**config.mk**
```make
export PLATFORM = ihp-sg13g2
export DESIGN_NAME = alu_flag_logger
export DESIGN_NICKNAME = d
export VERILOG_FILES = /design/src/rtl/alu_flag_logger.sv
export SDC_FILE = /design/constraint.sdc
export NUM_CORES = 1
export LEC_CHECK = 0
export BUFFER_PORTS_ARGS = -buffer_cell sg13g2_buf_2
export CORE_UTILIZATION = 55
export CTS_CLUSTER_SIZE = 4
export DETAILED_ROUTE_END_ITERATION = 8
export GPL_ROUTABILITY_DRIVEN = 1
export PLACE_DENSITY = 0.87
export SYNTH_ARGS = -nofsm -noshare
export SYNTH_HDL_FRONTEND = slang
export SYNTH_SLANG_ARGS = --single-unit
```
**constraint.sdc**
```tcl
create_clock -name clk -period 1.2 [get_ports clk]
set_input_delay 0.24 -clock clk [delete_from_list [all_inputs] [get_ports clk]]
set_output_delay 0.24 -clock clk [all_outputs]
set_load 0.01 [all_outputs]
```
**src/rtl/alu_flag_logger.sv**
```systemverilog
// alu_flag_logger: watches the processor's overflow/equal/carry status flags,
// records every rising edge with a free-running cycle timestamp and queues the
// records in a small FIFO that a trace reader drains over valid/ready.
// Optional build macro FLAG_LOG_FALL_EN: also log falling edges and present
// them on rd_fall (otherwise rd_fall is constant zero).
module alu_flag_logger #(
  parameter int TS_W   = 16,
  parameter int ADDR_W = 3
) (
  input  logic              clk,
  input  logic              rst,
  input  logic              overflow,
  input  logic              equal,
  input  logic              carry,
  input  logic              rd_ready,
  output logic              rd_valid,
  output logic [2:0]        rd_rise,
  output logic [2:0]        rd_fall,
  output logic [TS_W-1:0]   rd_time,
  output logic [ADDR_W:0]   count,
  output logic [7:0]        drop_cnt
);

  localparam int DEPTH = 1 << ADDR_W;
  localparam logic [ADDR_W:0] FULL_CNT = (ADDR_W + 1)'(DEPTH);

  // Saturating increment for the drop counter: it sticks at all-ones.
  function automatic logic [7:0] sat_inc8(input logic [7:0] v);
    return (v == 8'hFF) ? v : v + 8'd1;
  endfunction

  logic [2:0]        flags;
  logic [2:0]        f_q;
  logic [2:0]        rise;
  logic [TS_W-1:0]   ts_q, ts_d;
  logic [ADDR_W-1:0] wr_ptr_q, wr_ptr_d;
  logic [ADDR_W-1:0] rd_ptr_q, rd_ptr_d;
  logic [ADDR_W:0]   count_q, count_d;
  logic [7:0]        drop_q, drop_d;
  logic              push_req;
  logic              full;
  logic              pop;
  logic              push;

  logic [2:0]        rise_mem [DEPTH];
  logic [TS_W-1:0]   time_mem [DEPTH];

  assign flags = {overflow, equal, carry};
  assign rise  = flags & ~f_q;

`ifdef FLAG_LOG_FALL_EN
  logic [2:0] fall;
  logic [2:0] fall_mem [DEPTH];
  assign fall     = ~flags & f_q;
  assign push_req = (|rise) | (|fall);
`else
  assign push_req = |rise;
`endif

  assign full     = (count_q == FULL_CNT);
  assign rd_valid = (count_q != '0);
  // rd_ready while empty is meaningless, so pop is qualified by rd_valid;
  // this also means an empty FIFO never bypasses a same-cycle push.
  assign pop      = rd_valid & rd_ready;
  // When full, a push is only accepted if a pop frees the head slot on the
  // same edge (the write lands in the slot being vacated).
  assign push     = push_req & (~full | pop);

  // Next-state for timestamp, pointers, occupancy and drop counter.
  always_comb begin
    ts_d     = ts_q + 1'b1;
    wr_ptr_d = push ? wr_ptr_q + 1'b1 : wr_ptr_q;
    rd_ptr_d = pop  ? rd_ptr_q + 1'b1 : rd_ptr_q;
    count_d  = count_q;
    if (push && !pop)
      count_d = count_q + 1'b1;
    else if (pop && !push)
      count_d = count_q - 1'b1;
    drop_d = drop_q;
    if (push_req && !push)
      drop_d = sat_inc8(drop_q);
  end

  // Control state: cleared immediately on rst, updated every clock otherwise.
  always_ff @(posedge clk or posedge rst) begin
    if (rst) begin
      f_q      <= 3'b000;
      ts_q     <= '0;
      wr_ptr_q <= '0;
      rd_ptr_q <= '0;
      count_q  <= '0;
      drop_q   <= '0;
    end else begin
      f_q      <= flags;
      ts_q     <= ts_d;
      wr_ptr_q <= wr_ptr_d;
      rd_ptr_q <= rd_ptr_d;
      count_q  <= count_d;
      drop_q   <= drop_d;
    end
  end

  // Record storage: contents are don't-care until written, since the head
  // outputs are masked whenever the FIFO is empty.
  always_ff @(posedge clk) begin
    if (push) begin
      rise_mem[wr_ptr_q] <= rise;
      time_mem[wr_ptr_q] <= ts_q;
`ifdef FLAG_LOG_FALL_EN
      fall_mem[wr_ptr_q] <= fall;
`endif
    end
  end

  assign rd_rise  = rd_valid ? rise_mem[rd_ptr_q] : 3'b000;
  assign rd_time  = rd_valid ? time_mem[rd_ptr_q] : '0;
`ifdef FLAG_LOG_FALL_EN
  assign rd_fall  = rd_valid ? fall_mem[rd_ptr_q] : 3'b000;
`else
  assign rd_fall  = 3'b000;
`endif
  assign count    = count_q;
  assign drop_cnt = drop_q;

endmodule
```
==> results of run 1 <==
## per-layer routing
layer | vias up | part of all wire [%] | global-route usage (%)
Metal4 | 0 | 3.9 | 0.238
Metal5 | - | 0 | 0
Metal3 | 149 | 39 | 13.2
Metal2 | 2678 | 57 | 24.2
Metal1 | 2924 | - | -
## cells by family (layout without fill, tap and decap cells)
kind of cell | after synthesis | in the layout | synth area share, %
AO/OA/AOI/OAI | 31 | 31 | 1.91
flip-flops | 189 | 189 | 56.8
buffers and inverters | 74 | 228 | 5.33
XOR/XNOR | 23 | 23 | 2.05
multiplexers | 195 | 195 | 26.6
other | 2 | 155 | 0.0890
AND/OR/NAND/NOR | 118 | 118 | 7.28
## power groups by stage
stage,sequential (mW),combinational [mW],clock [mW]
floorplan,10.8,4.46,0
global placement,11.0,5.93,0
detailed placement,11.0,6.03,0
CTS,11.0,6.48,5.94
global route,11.1,7.28,6.26
finish,11.0,6.91,5.97
## per-stage QoR
step	utilization [%]	area (µm²)	setup slack, ns
detailed placement	63.1	18400	-0.102
floorplan	-	17400	0.00794
global placement	63.1	18400	-0.0562
CTS	69.4	20300	-0.340
global route	70.4	20600	-0.455
finish	70.4	20600	-0.362
## worst paths after layout
kind | to | depth (start not counted) | start
worst max register to register | rise_mem[2][2]$_DFFE_PP_ | 6 | count[0]$_DFFE_PP0P_
worst max-delay path | rd_time[7] | 7 | rd_ptr_q[0]$_DFFE_PP0P_
worst min-delay path | drop_cnt[0]$_DFFE_PP0P_ | 2 | rst
min in group clk | rd_ptr_q[0]$_DFFE_PP0P_ | 4 | rd_ready
max in group asynchronous | ts_q[10]$_DFF_PP0_ | 4 | rst
worst min register to register | ts_q[15]$_DFF_PP0_ | 1 | ts_q[15]$_DFF_PP0_
## repair_timing
action,CTS,global route
hold buffers,3,0
hold endpoints to repair,3,0
setup buffers,9,15
setup endpoints to repair,20,59
pin swaps,18,10
cloned,0,0
resized for setup,28,24
## cell usage after synthesis, drive strengths merged
cell type	number
dfrbpq	189
mux2	157
buf	64
mux4	38
nand2	32
nand2b	24
a21oi	22
xnor2	16
nand4	12
inv	10
nand3	7
nor2	7
nor4	7
xor2	7
and2	6
and3	6
or4	5
a221oi	4
nor2b	4
a21o	2
and4	2
nand3b	2
nor3	2
o21ai	2
a22oi	1
or2	1
or3	1
tiehi	1
tielo	1
## worst register-to-register path, stage by stage (launching register included)
cell	delay, ns
dfrbpq_2	0.20
buf_1	0.09
nor4_2	0.19
buf_8	0.13
or4_2	0.15
buf_1	0.13
mux2_1	0.20
## registers in the layout (all words and copies together) (netlist names)
name and flops:
f_q 3, rise_mem 24, drop_cnt 8, ts_q 16, time_mem 128, wr_ptr_q 3, count 4, rd_ptr_q 3
## area by class of cell
type,count,area [µm²]
Clock buffer,50,1510
Clock inverter,3,16.3
Fill cell,1113,8650
Inverter,10,56.2
Multi-Input combinational cell,367,6270
Sequential cell,189,9270
Tie cell,155,1120
Timing Repair Buffer,165,2340
==> flow_summary_export.csv, run 1 <==
group,metric,value,unit
critical_path,critPathCaptureType,"output pin",
critical_path,crit_family,"buffers and inverters",
global_route,gr-usage-all-layers,9.10,%
placed_design,port_buffers,37,
timing,tightest_slew,0.302,ns
timing,rsz0062_at_grt,"yes",
timing,period_share,130,%
yosys,ys_ff_latch,189,
routing,remaining_drc_errors,0,
final_layout,mostFrequentLayoutCells,"dfrbpq_1 (184), tiehi (152), mux2_1 (139)",
critical_path,max_stage_delay,0.25,ns
timing,fmaxAchievable,640,MHz
clock_tree,clockRootBuffer,"buf_8",
routing,wl_metal2,17.2,mm
yosys,synth_area_leader_cell,"dfrbpq_1",
critical_path,worstPathArrival,1.32,ns
job,cap_violations,0,
clock_tree,h-tree-depth,5,
outcome,status,"finished with violations",
timing,finalHoldViolCount,0,
placed_design,gp_congestion,0.492,
clock_tree,cts_buffers,49,
clock_tree,clk-insertion-delay-late,0.38,ns
yosys,syn_area_per_cell,25.8,µm²
global_route,grt_max_degree,17,
final_layout,diodes,0,
floorplan,die_area,0.0429,mm²
power,static-leakage-power,739,nW
critical_path,crit_type,"reg2out",
critical_path,crit_buf_inv,4,
critical_path,r2r_setup_slack,-0.01,ns
power,power,23.9,mW
floorplan,ios,41,
floorplan,die_h,207,µm
global_route,grt_pass1_wl,44.0,mm
power,powerDensity,1160,mW/mm²
power,internal-power,18.8,mW
final_layout,layout.nets,943,
final_layout,stdcell_count,939,
power,ir_worst_vdd,21300,µV
clock_tree,path_clk_slew,0.03,ns
routing,wl_per_cell,32.1,µm
critical_path,crit_path_start_kind,"flip-flop",
yosys,yosysUniqueCellTypes,39,
routing,metal4_length,1.18,mm
timing,hold-worst-slack,0.161,ns
routing,firstDrtPassIters,4,
critical_path,crit_fanout,7,
yosys,seq_area_frac_synth,56.8,%
power,pwr-share-clk,24.9,%
clock_tree,cts_tree,"built",
routing,via_per_inst,6.12,
clock_tree,clk_path_buf_depth,3,
final_layout,layout_commonest_cell,"dfrbpq_1",
yosys,netlist_instances,632,
timing,finalSetupTns,-5.96,ns
timing,fin_crit,1.56,ns
floorplan,core_area,0.0292,mm²
routing,drt_iter0_markers,319,
floorplan,core.rowCount,45,
power,sw_frac_of_total,21.4,%
timing,slew_violations,0,
outcome,violations,"fanout limit, setup timing",
yosys,yosys-top-cells-area,"dfrbpq_1 (57%), mux2_1 (15%), mux4_1 (8.9%)",
power,power_frac_seq,46.2,%
clock_tree,cts_sinks,189,
power,power_switching,5.13,mW
timing,fin_worst_skew,0.0161,ns
timing,drv_fanout,1,
placed_design,dp.cells,860,
power,power_frac_comb,28.9,%
timing,slew_headroom,88.0,%
routing,num_vias,5751,
global_route,grt_pass1_vias,5977,
yosys,synth_top_cell_area_share,56.8,%
yosys,syn_area,0.0163,mm²
critical_path,cp_data_required_time,0.96,ns
timing,setup_viol,21,
routing,finalWirelength,30.2,mm
yosys,synth.yosys.warnings,1,
final_layout,syn2layout_area_growth,26.3,%
global_route,antenna_found_initial,0,
placed_design,dp_hpwl,19.0,mm
floorplan,die_x,207,µm
floorplan,tap_cells,0,
critical_path,crit_path_top_delay_cell,"dfrbpq_2",
critical_path,crit_path_cell_trace,"buf_16 -> buf_1 -> buf_8 -> mux4_1 -> nand2_1 -> a21oi_1 -> buf_2",
routing,drtAntennaViolNets,0,
final_layout,drive_above_1_share,23.0,%
floorplan,start_util,55.8,%
global_route,grt_overflow_total,0,
timing,setup_slack,-0.362,ns
hold_path,hold_path.class,"in2async",
routing,wl_metal3,11.8,mm
(Power assumes the default switching activity.)
==> run 2, diff against run 1 <==
--- a/config.mk
+++ b/config.mk
@@ -8,3 +8,5 @@
 export BUFFER_PORTS_ARGS = -buffer_cell sg13g2_buf_2
-export CORE_UTILIZATION = 55
+export CELL_PAD_IN_SITES_DETAIL_PLACEMENT = 2
+export CELL_PAD_IN_SITES_GLOBAL_PLACEMENT = 2
+export CORE_UTILIZATION = 42
 export CTS_CLUSTER_SIZE = 4
@@ -12,3 +14,3 @@
 export GPL_ROUTABILITY_DRIVEN = 1
-export PLACE_DENSITY = 0.87
+export PLACE_DENSITY = 0.86
 export SYNTH_ARGS = -nofsm -noshare
--- a/constraint.sdc
+++ b/constraint.sdc
@@ -3,2 +3,2 @@
 set_output_delay 0.24 -clock clk [all_outputs]
-set_load 0.01 [all_outputs]
+set_load 0.05 [all_outputs]
==> flow_summary_export.csv, run 2 (synthesis gave the netlist of run 1 again) <==
group,metric,value,unit
clock_tree,h-tree-depth,5,
floorplan,tap_cells,0,
timing,fin_worst_skew,0.00908,ns
clock_tree,clockRootBuffer,"buf_8",
final_layout,mostFrequentLayoutCells,"dfrbpq_1 (177), tiehi (152), mux2_1 (139)",
final_layout,largest_register,"time_mem",
routing,via_per_inst,6.46,
final_layout,syn2layout_area_growth,31.3,%
critical_path,worstPathArrival,1.38,ns
floorplan,die_h,232,µm
timing,rsz0062_at_grt,"yes",
hold_path,hold_path.class,"in2async",
job,cap_violations,0,
power,ir_worst_vdd,28400,µV
critical_path,max_stage_delay,0.24,ns
timing,fmaxAchievable,616,MHz
final_layout,top_regs,"time_mem x128, rise_mem x24, ts_q x16",
floorplan,ios,41,
critical_path,crit_fanout,7,
floorplan,core.rowCount,51,
clock_tree,path_clk_slew,0.03,ns
final_layout,largest_reg_flops,128,
timing,setup_slack,-0.425,ns
routing,remaining_drc_errors,0,
timing,slew_headroom,85.3,%
placed_design,place_ws,-0.163,ns
clock_tree,clk-insertion-delay-late,0.37,ns
critical_path,crit_path_top_delay_cell,"dfrbpq_2",
power,static-leakage-power,1220,nW
routing,wl_per_cell,41.2,µm
timing,finalHoldViolCount,0,
floorplan,die_x,232,µm
placed_design,port_buffers,37,
critical_path,crit_buf_inv,3,
final_layout,fillers,1967,
clock_tree,cts_sinks,189,
timing,period_share,135,%
global_route,grt_overflow_total,0,
floorplan,core_area,0.0378,mm²
critical_path,critPathCaptureType,"output pin",
global_route,gr-usage-all-layers,8.75,%
timing,tightest_slew,0.368,ns
floorplan,die_area,0.0538,mm²
clock_tree,cts_buffers,49,
routing,num_vias,6209,
final_layout,diodes,0,
clock_tree,clk_path_buf_depth,3,
routing,firstDrtPassIters,4,
power,powerDensity,1190,mW/mm²
final_layout,layout_commonest_cell,"dfrbpq_1",
global_route,grt_pass1_wl,53.4,mm
final_layout,drive_above_1_share,25.6,%
global_route,grt_pass1_vias,6539,
critical_path,crit_path_cell_trace,"buf_16 -> buf_4 -> mux4_1 -> nand2b_1 -> a21oi_2 -> buf_8",
timing,finalSetupTns,-8.05,ns
placed_design,dp_hpwl,23.2,mm
outcome,violations,"fanout limit, setup timing",
floorplan,start_util,43.1,%
routing,finalWirelength,39.6,mm
routing,drt_iter0_markers,346,
critical_path,crit_path_start_kind,"flip-flop",
global_route,antenna_found_initial,0,
critical_path,cp_data_required_time,0.96,ns
timing,setup_viol,67,
final_layout,layout.nets,966,
outcome,status,"finished with violations",
critical_path,crit_type,"reg2out",
timing,slew_violations,0,
clock_tree,cts_tree,"built",
timing,fin_crit,1.62,ns
global_route,grt_max_degree,17,
placed_design,gp_congestion,0.478,
critical_path,crit_family,"buffers and inverters",
power,power,25.6,mW
routing,drtAntennaViolNets,0,
timing,drv_fanout,1,
-- run 2: final cells by class --
| type | count | area (µm²) | area share (%) |
|---|---|---|---|
| clock buffer | 49 | 1500 | 7.02 |
| timing repair buffer | 188 | 3100 | 14.5 |
| sequential | 189 | 9280 | 43.3 |
| multi-input combinational | 367 | 6320 | 29.5 |
| tie | 155 | 1120 | 5.25 |
| clock inverter | 3 | 16.3 | 0.0763 |
| inverter | 10 | 68.9 | 0.322 |
-- run 2: power by group --
| group | internal, mW | switching (mW) | total [mW] |
|---|---|---|---|
| logic | 5.03 | 3.38 | 8.42 |
| clock network | 3.97 | 2.08 | 6.04 |
| registers | 10.4 | 0.736 | 11.1 |
| total | 19.4 | 6.19 | 25.6 |
-- run 2: path summary, 6_finish.rpt --
check                                         from                  endpoint  slack (ns)  depth (start not counted)
max                        rd_ptr_q[0]$_DFFE_PP0P_               rd_time[12]       -0.42                          6
min                                            rst      count[2]$_DFFE_PP0P_        0.28                          3
max reg2reg                   count[3]$_DFFE_PP0P_  time_mem[1][9]$_DFFE_PP_       -0.05                          8
min reg2reg                     ts_q[15]$_DFF_PP0_        ts_q[15]$_DFF_PP0_        0.31                          1
max in group asynchronous                      rst   wr_ptr_q[2]$_DFFE_PP0P_        0.66                          4
min in group clk                          rd_ready      count[0]$_DFFE_PP0P_        0.31                          4
-- run 2: timing repair --
item | in CTS | in global routing
setup endpoints to repair | 30 | 127
pin swaps | 19 | 20
endpoints found under the hold margin | 3 | 0
resized for setup | 80 | 39
hold buffers | 3 | 0
setup buffers | 6 | 40
-- run 2: through the flow --
step	hold WS (ns)	cells	area [µm²]	util, %
finish	0.278	961	21400	56.6
detailed placement	0.281	863	18600	49.2
floorplan	0.272	785	17700	-
global placement	0.283	863	18600	49.2
CTS	0.241	924	20800	54.9
global route	0.262	961	21400	56.6
-- run 2: worst register-to-register path: stages, from the launching register on --
cell and delay [ns]:
dfrbpq_2 0.20, buf_1 0.08, nand2b_2 0.07, or4_2 0.27
buf_1 0.09, and4_1 0.10, buf_8 0.10, buf_16 0.09
mux2_1 0.14
-- run 2: metal layers --
metal   vias up  GRT usage [%]  routed length (µm)  part of all wire, %
Metal1     2965              -                   -                    -
Metal2     3110           24.6               24200                   61
Metal3      132           11.7               14500                   37
Metal4        2          0.210                 852                  2.2
Metal5        -              0                   3               0.0076
==> run 3, diff against run 2 <==
Settings changed: CORE_ASPECT_RATIO from default to 0.9, RECOVER_POWER from default to 25.
==> flow_summary_export.csv, run 3 (synthesis gave the netlist of run 1 again) <==
group,metric,value,unit
global_route,grt_pass1_wl,53.5,mm
critical_path,crit_type,"reg2out",
routing,firstDrtPassIters,4,
global_route,grt_busiest_layer,"Metal2",
routing,num_vias,6202,
final_layout,largest_register,"time_mem",
final_layout,syn2layout_area_growth,29.0,%
routing,wl_per_cell,42.6,µm
critical_path,critPathCaptureType,"output pin",
placed_design,placed_cell_area,0.0185,mm²
power,ir_worst_vdd,13700,µV
final_layout,layout.nets,946,
final_layout,mostFrequentLayoutCells,"dfrbpq_1 (181), tiehi (152), mux2_1 (139)",
final_layout,top_regs,"time_mem x128, rise_mem x24, ts_q x16",
final_layout,drive_above_1_share,23.0,%
critical_path,r2r-end,"time_mem[4][10]$_DFFE_PP_",
timing,finalHoldViolCount,0,
critical_path,r2r_setup_slack,-0.07,ns
critical_path,crit_path_cell_trace,"buf_8 -> buf_16 -> mux4_1 -> nand2_1 -> a21oi_2 -> buf_8",
clock_tree,path_clk_slew,0.04,ns
timing,setup_viol,137,
routing,finalWirelength,40.2,mm
power,power_frac_comb,32.4,%
placed_design,place_ws,-0.156,ns
global_route,grt_overflow_total,0,
critical_path,crit_family,"buffers and inverters",
timing,drv_fanout,1,
power,power,25.5,mW
timing,fin_crit,1.55,ns
timing,slew_violations,0,
floorplan,start_util,42.5,%
timing,fin_worst_skew,0.0123,ns
critical_path,crit_buf_inv,3,
global_route,grt_pass1_vias,6538,
final_layout,design_area,0.0210,mm²
final_layout,regArea,0.00927,mm²
global_route,grt_max_degree,17,
timing,finalSetupTns,-9.41,ns
clock_tree,clk-insertion-delay-late,0.38,ns
timing,tightest_slew,0.312,ns
critical_path,crit_fanout,7,
critical_path,crit_path_start_kind,"flip-flop",
floorplan,die_area,0.0539,mm²
placed_design,dp_hpwl,22.8,mm
global_route,gr-usage-metal3,12.4,%
power,static-leakage-power,1260,nW
final_layout,largest_reg_flops,128,
clock_tree,h-tree-depth,5,
power,power_switching,6.25,mW
placed_design,port_buffers,37,
global_route,antenna_found_initial,0,
power,internal-power,19.2,mW
critical_path,worstPathArrival,1.31,ns
placed_design,gp_congestion,0.455,
floorplan,core.rowCount,49,
critical_path,reg2reg_depth,6,
global_route,groute.layer.metal4.usage,0.180,%
outcome,violations,"fanout limit, setup timing",
final_layout,diodes,0,
timing,hold-worst-slack,0.279,ns
global_route,metal2_usage,24.3,%
power,power_frac_seq,43.5,%
routing,via_per_inst,6.58,
placed_design,dp.cells,854,
critical_path,timing.critical_path.mode_cell,"buf_8",
critical_path,cp_data_required_time,0.96,ns
routing,drt_iter0_markers,404,
floorplan,die_x,243,µm
power,sw_frac_of_total,24.6,%
timing,fmaxAchievable,644,MHz
final_layout,fillers,2045,
power,powerDensity,1210,mW/mm²
critical_path,crit_path_top_delay_cell,"mux4_1",
clock_tree,cts_buffers,49,
timing,period_share,129,%
power,pwr-share-clk,24.1,%
hold_path,hold_path.class,"in2async",
job,cap_violations,0,
timing,setup_slack,-0.353,ns
timing,slew_headroom,87.6,%
final_layout,layout_commonest_cell,"dfrbpq_1",
global_route,gr-usage-all-layers,8.90,%
final_layout,stdcell_count,943,
clock_tree,clk_path_buf_depth,3,
critical_path,max_stage_delay,0.24,ns
floorplan,tap_cells,0,
outcome,status,"finished with violations",
clock_tree,clockRootBuffer,"buf_8",
clock_tree,cts_tree,"built",
floorplan,core_area,0.0384,mm²
floorplan,die_h,222,µm
timing,rsz0062_at_grt,"yes",
final_layout,multiInputGateArea,0.00631,mm²
final_layout,final_util,54.8,%
routing,drtAntennaViolNets,0,
critical_path,r2r-start,"count[2]$_DFFE_PP0P_",
clock_tree,cts_sinks,189,
floorplan,ios,41,
routing,remaining_drc_errors,0,
## run 3: cell count changes in the layout (fill, tap and decap cells not counted)
cell	change
nand2_1	+5
nor4_1	-1
buf_8	-4
nor4_2	+1
buf_16	-4
dfrbpq_1	+4
dfrbpq_2	-4
nand2_2	-5
buf_2	-13
buf_1	+3
## run 3: worst max-delay path by stage
stage | startpoint | end | slack (ns) | cells past startpoint
2_1_floorplan | count[2]$_DFFE_PP0P_ | time_mem[0][11]$_DFFE_PP_ | -0.07 | 8
3_5_place_dp | overflow | time_mem[3][15]$_DFFE_PP_ | -0.16 | 7
4_1_cts | rd_ptr_q[0]$_DFFE_PP0P_ | rd_time[14] | -0.37 | 6
5_1_grt | rd_ptr_q[0]$_DFFE_PP0P_ | rd_time[13] | -0.42 | 6
3_3_place_gp | overflow | time_mem[3][15]$_DFFE_PP_ | -0.11 | 7
6_report | rd_ptr_q[0]$_DFFE_PP0P_ | rd_time[13] | -0.35 | 6
## run 3: worst register-to-register path, delay by kind of cell, from the launching register on
kind / cells / stage delay [ns]
buffers and inverters: 2 / 0.27
flip-flops: 1 / 0.21
multiplexers: 1 / 0.19
AND/OR/NAND/NOR: 3 / 0.47
## run 3: repair_timing
item	CTS	global route
setup buffers	7	26
resized for setup	66	25
endpoints found under the hold margin	3	0
pin swaps	11	23
setup endpoints to repair	26	165
hold buffers	3	0
## run 3: layer usage
metal   up-vias  wire [µm]
Metal1     2933          -
Metal2     3139      24000
Metal3      130      14900
Metal4        0       1270
Metal5        -          0
## run 3: layout make-up
| class | count | share of cell area [%] |
|---|---|---|
| Multi-Input combinational cell | 367 | 30.0 |
| Clock inverter | 3 | 0.0777 |
| Sequential cell | 189 | 44.1 |
| Inverter | 10 | 0.328 |
| Clock buffer | 51 | 7.22 |
| Tie cell | 155 | 5.35 |
| Timing Repair Buffer | 168 | 12.9 |
## run 3: power groups by stage
stage | clock [mW] | sequential (mW) | combinational (mW)
floorplan | 0 | 10.9 | 5.17
global placement | 0 | 11.0 | 6.79
detailed placement | 0 | 11.1 | 6.94
CTS | 6.08 | 11.0 | 7.89
global route | 6.44 | 11.2 | 8.62
finish | 6.13 | 11.1 | 8.24
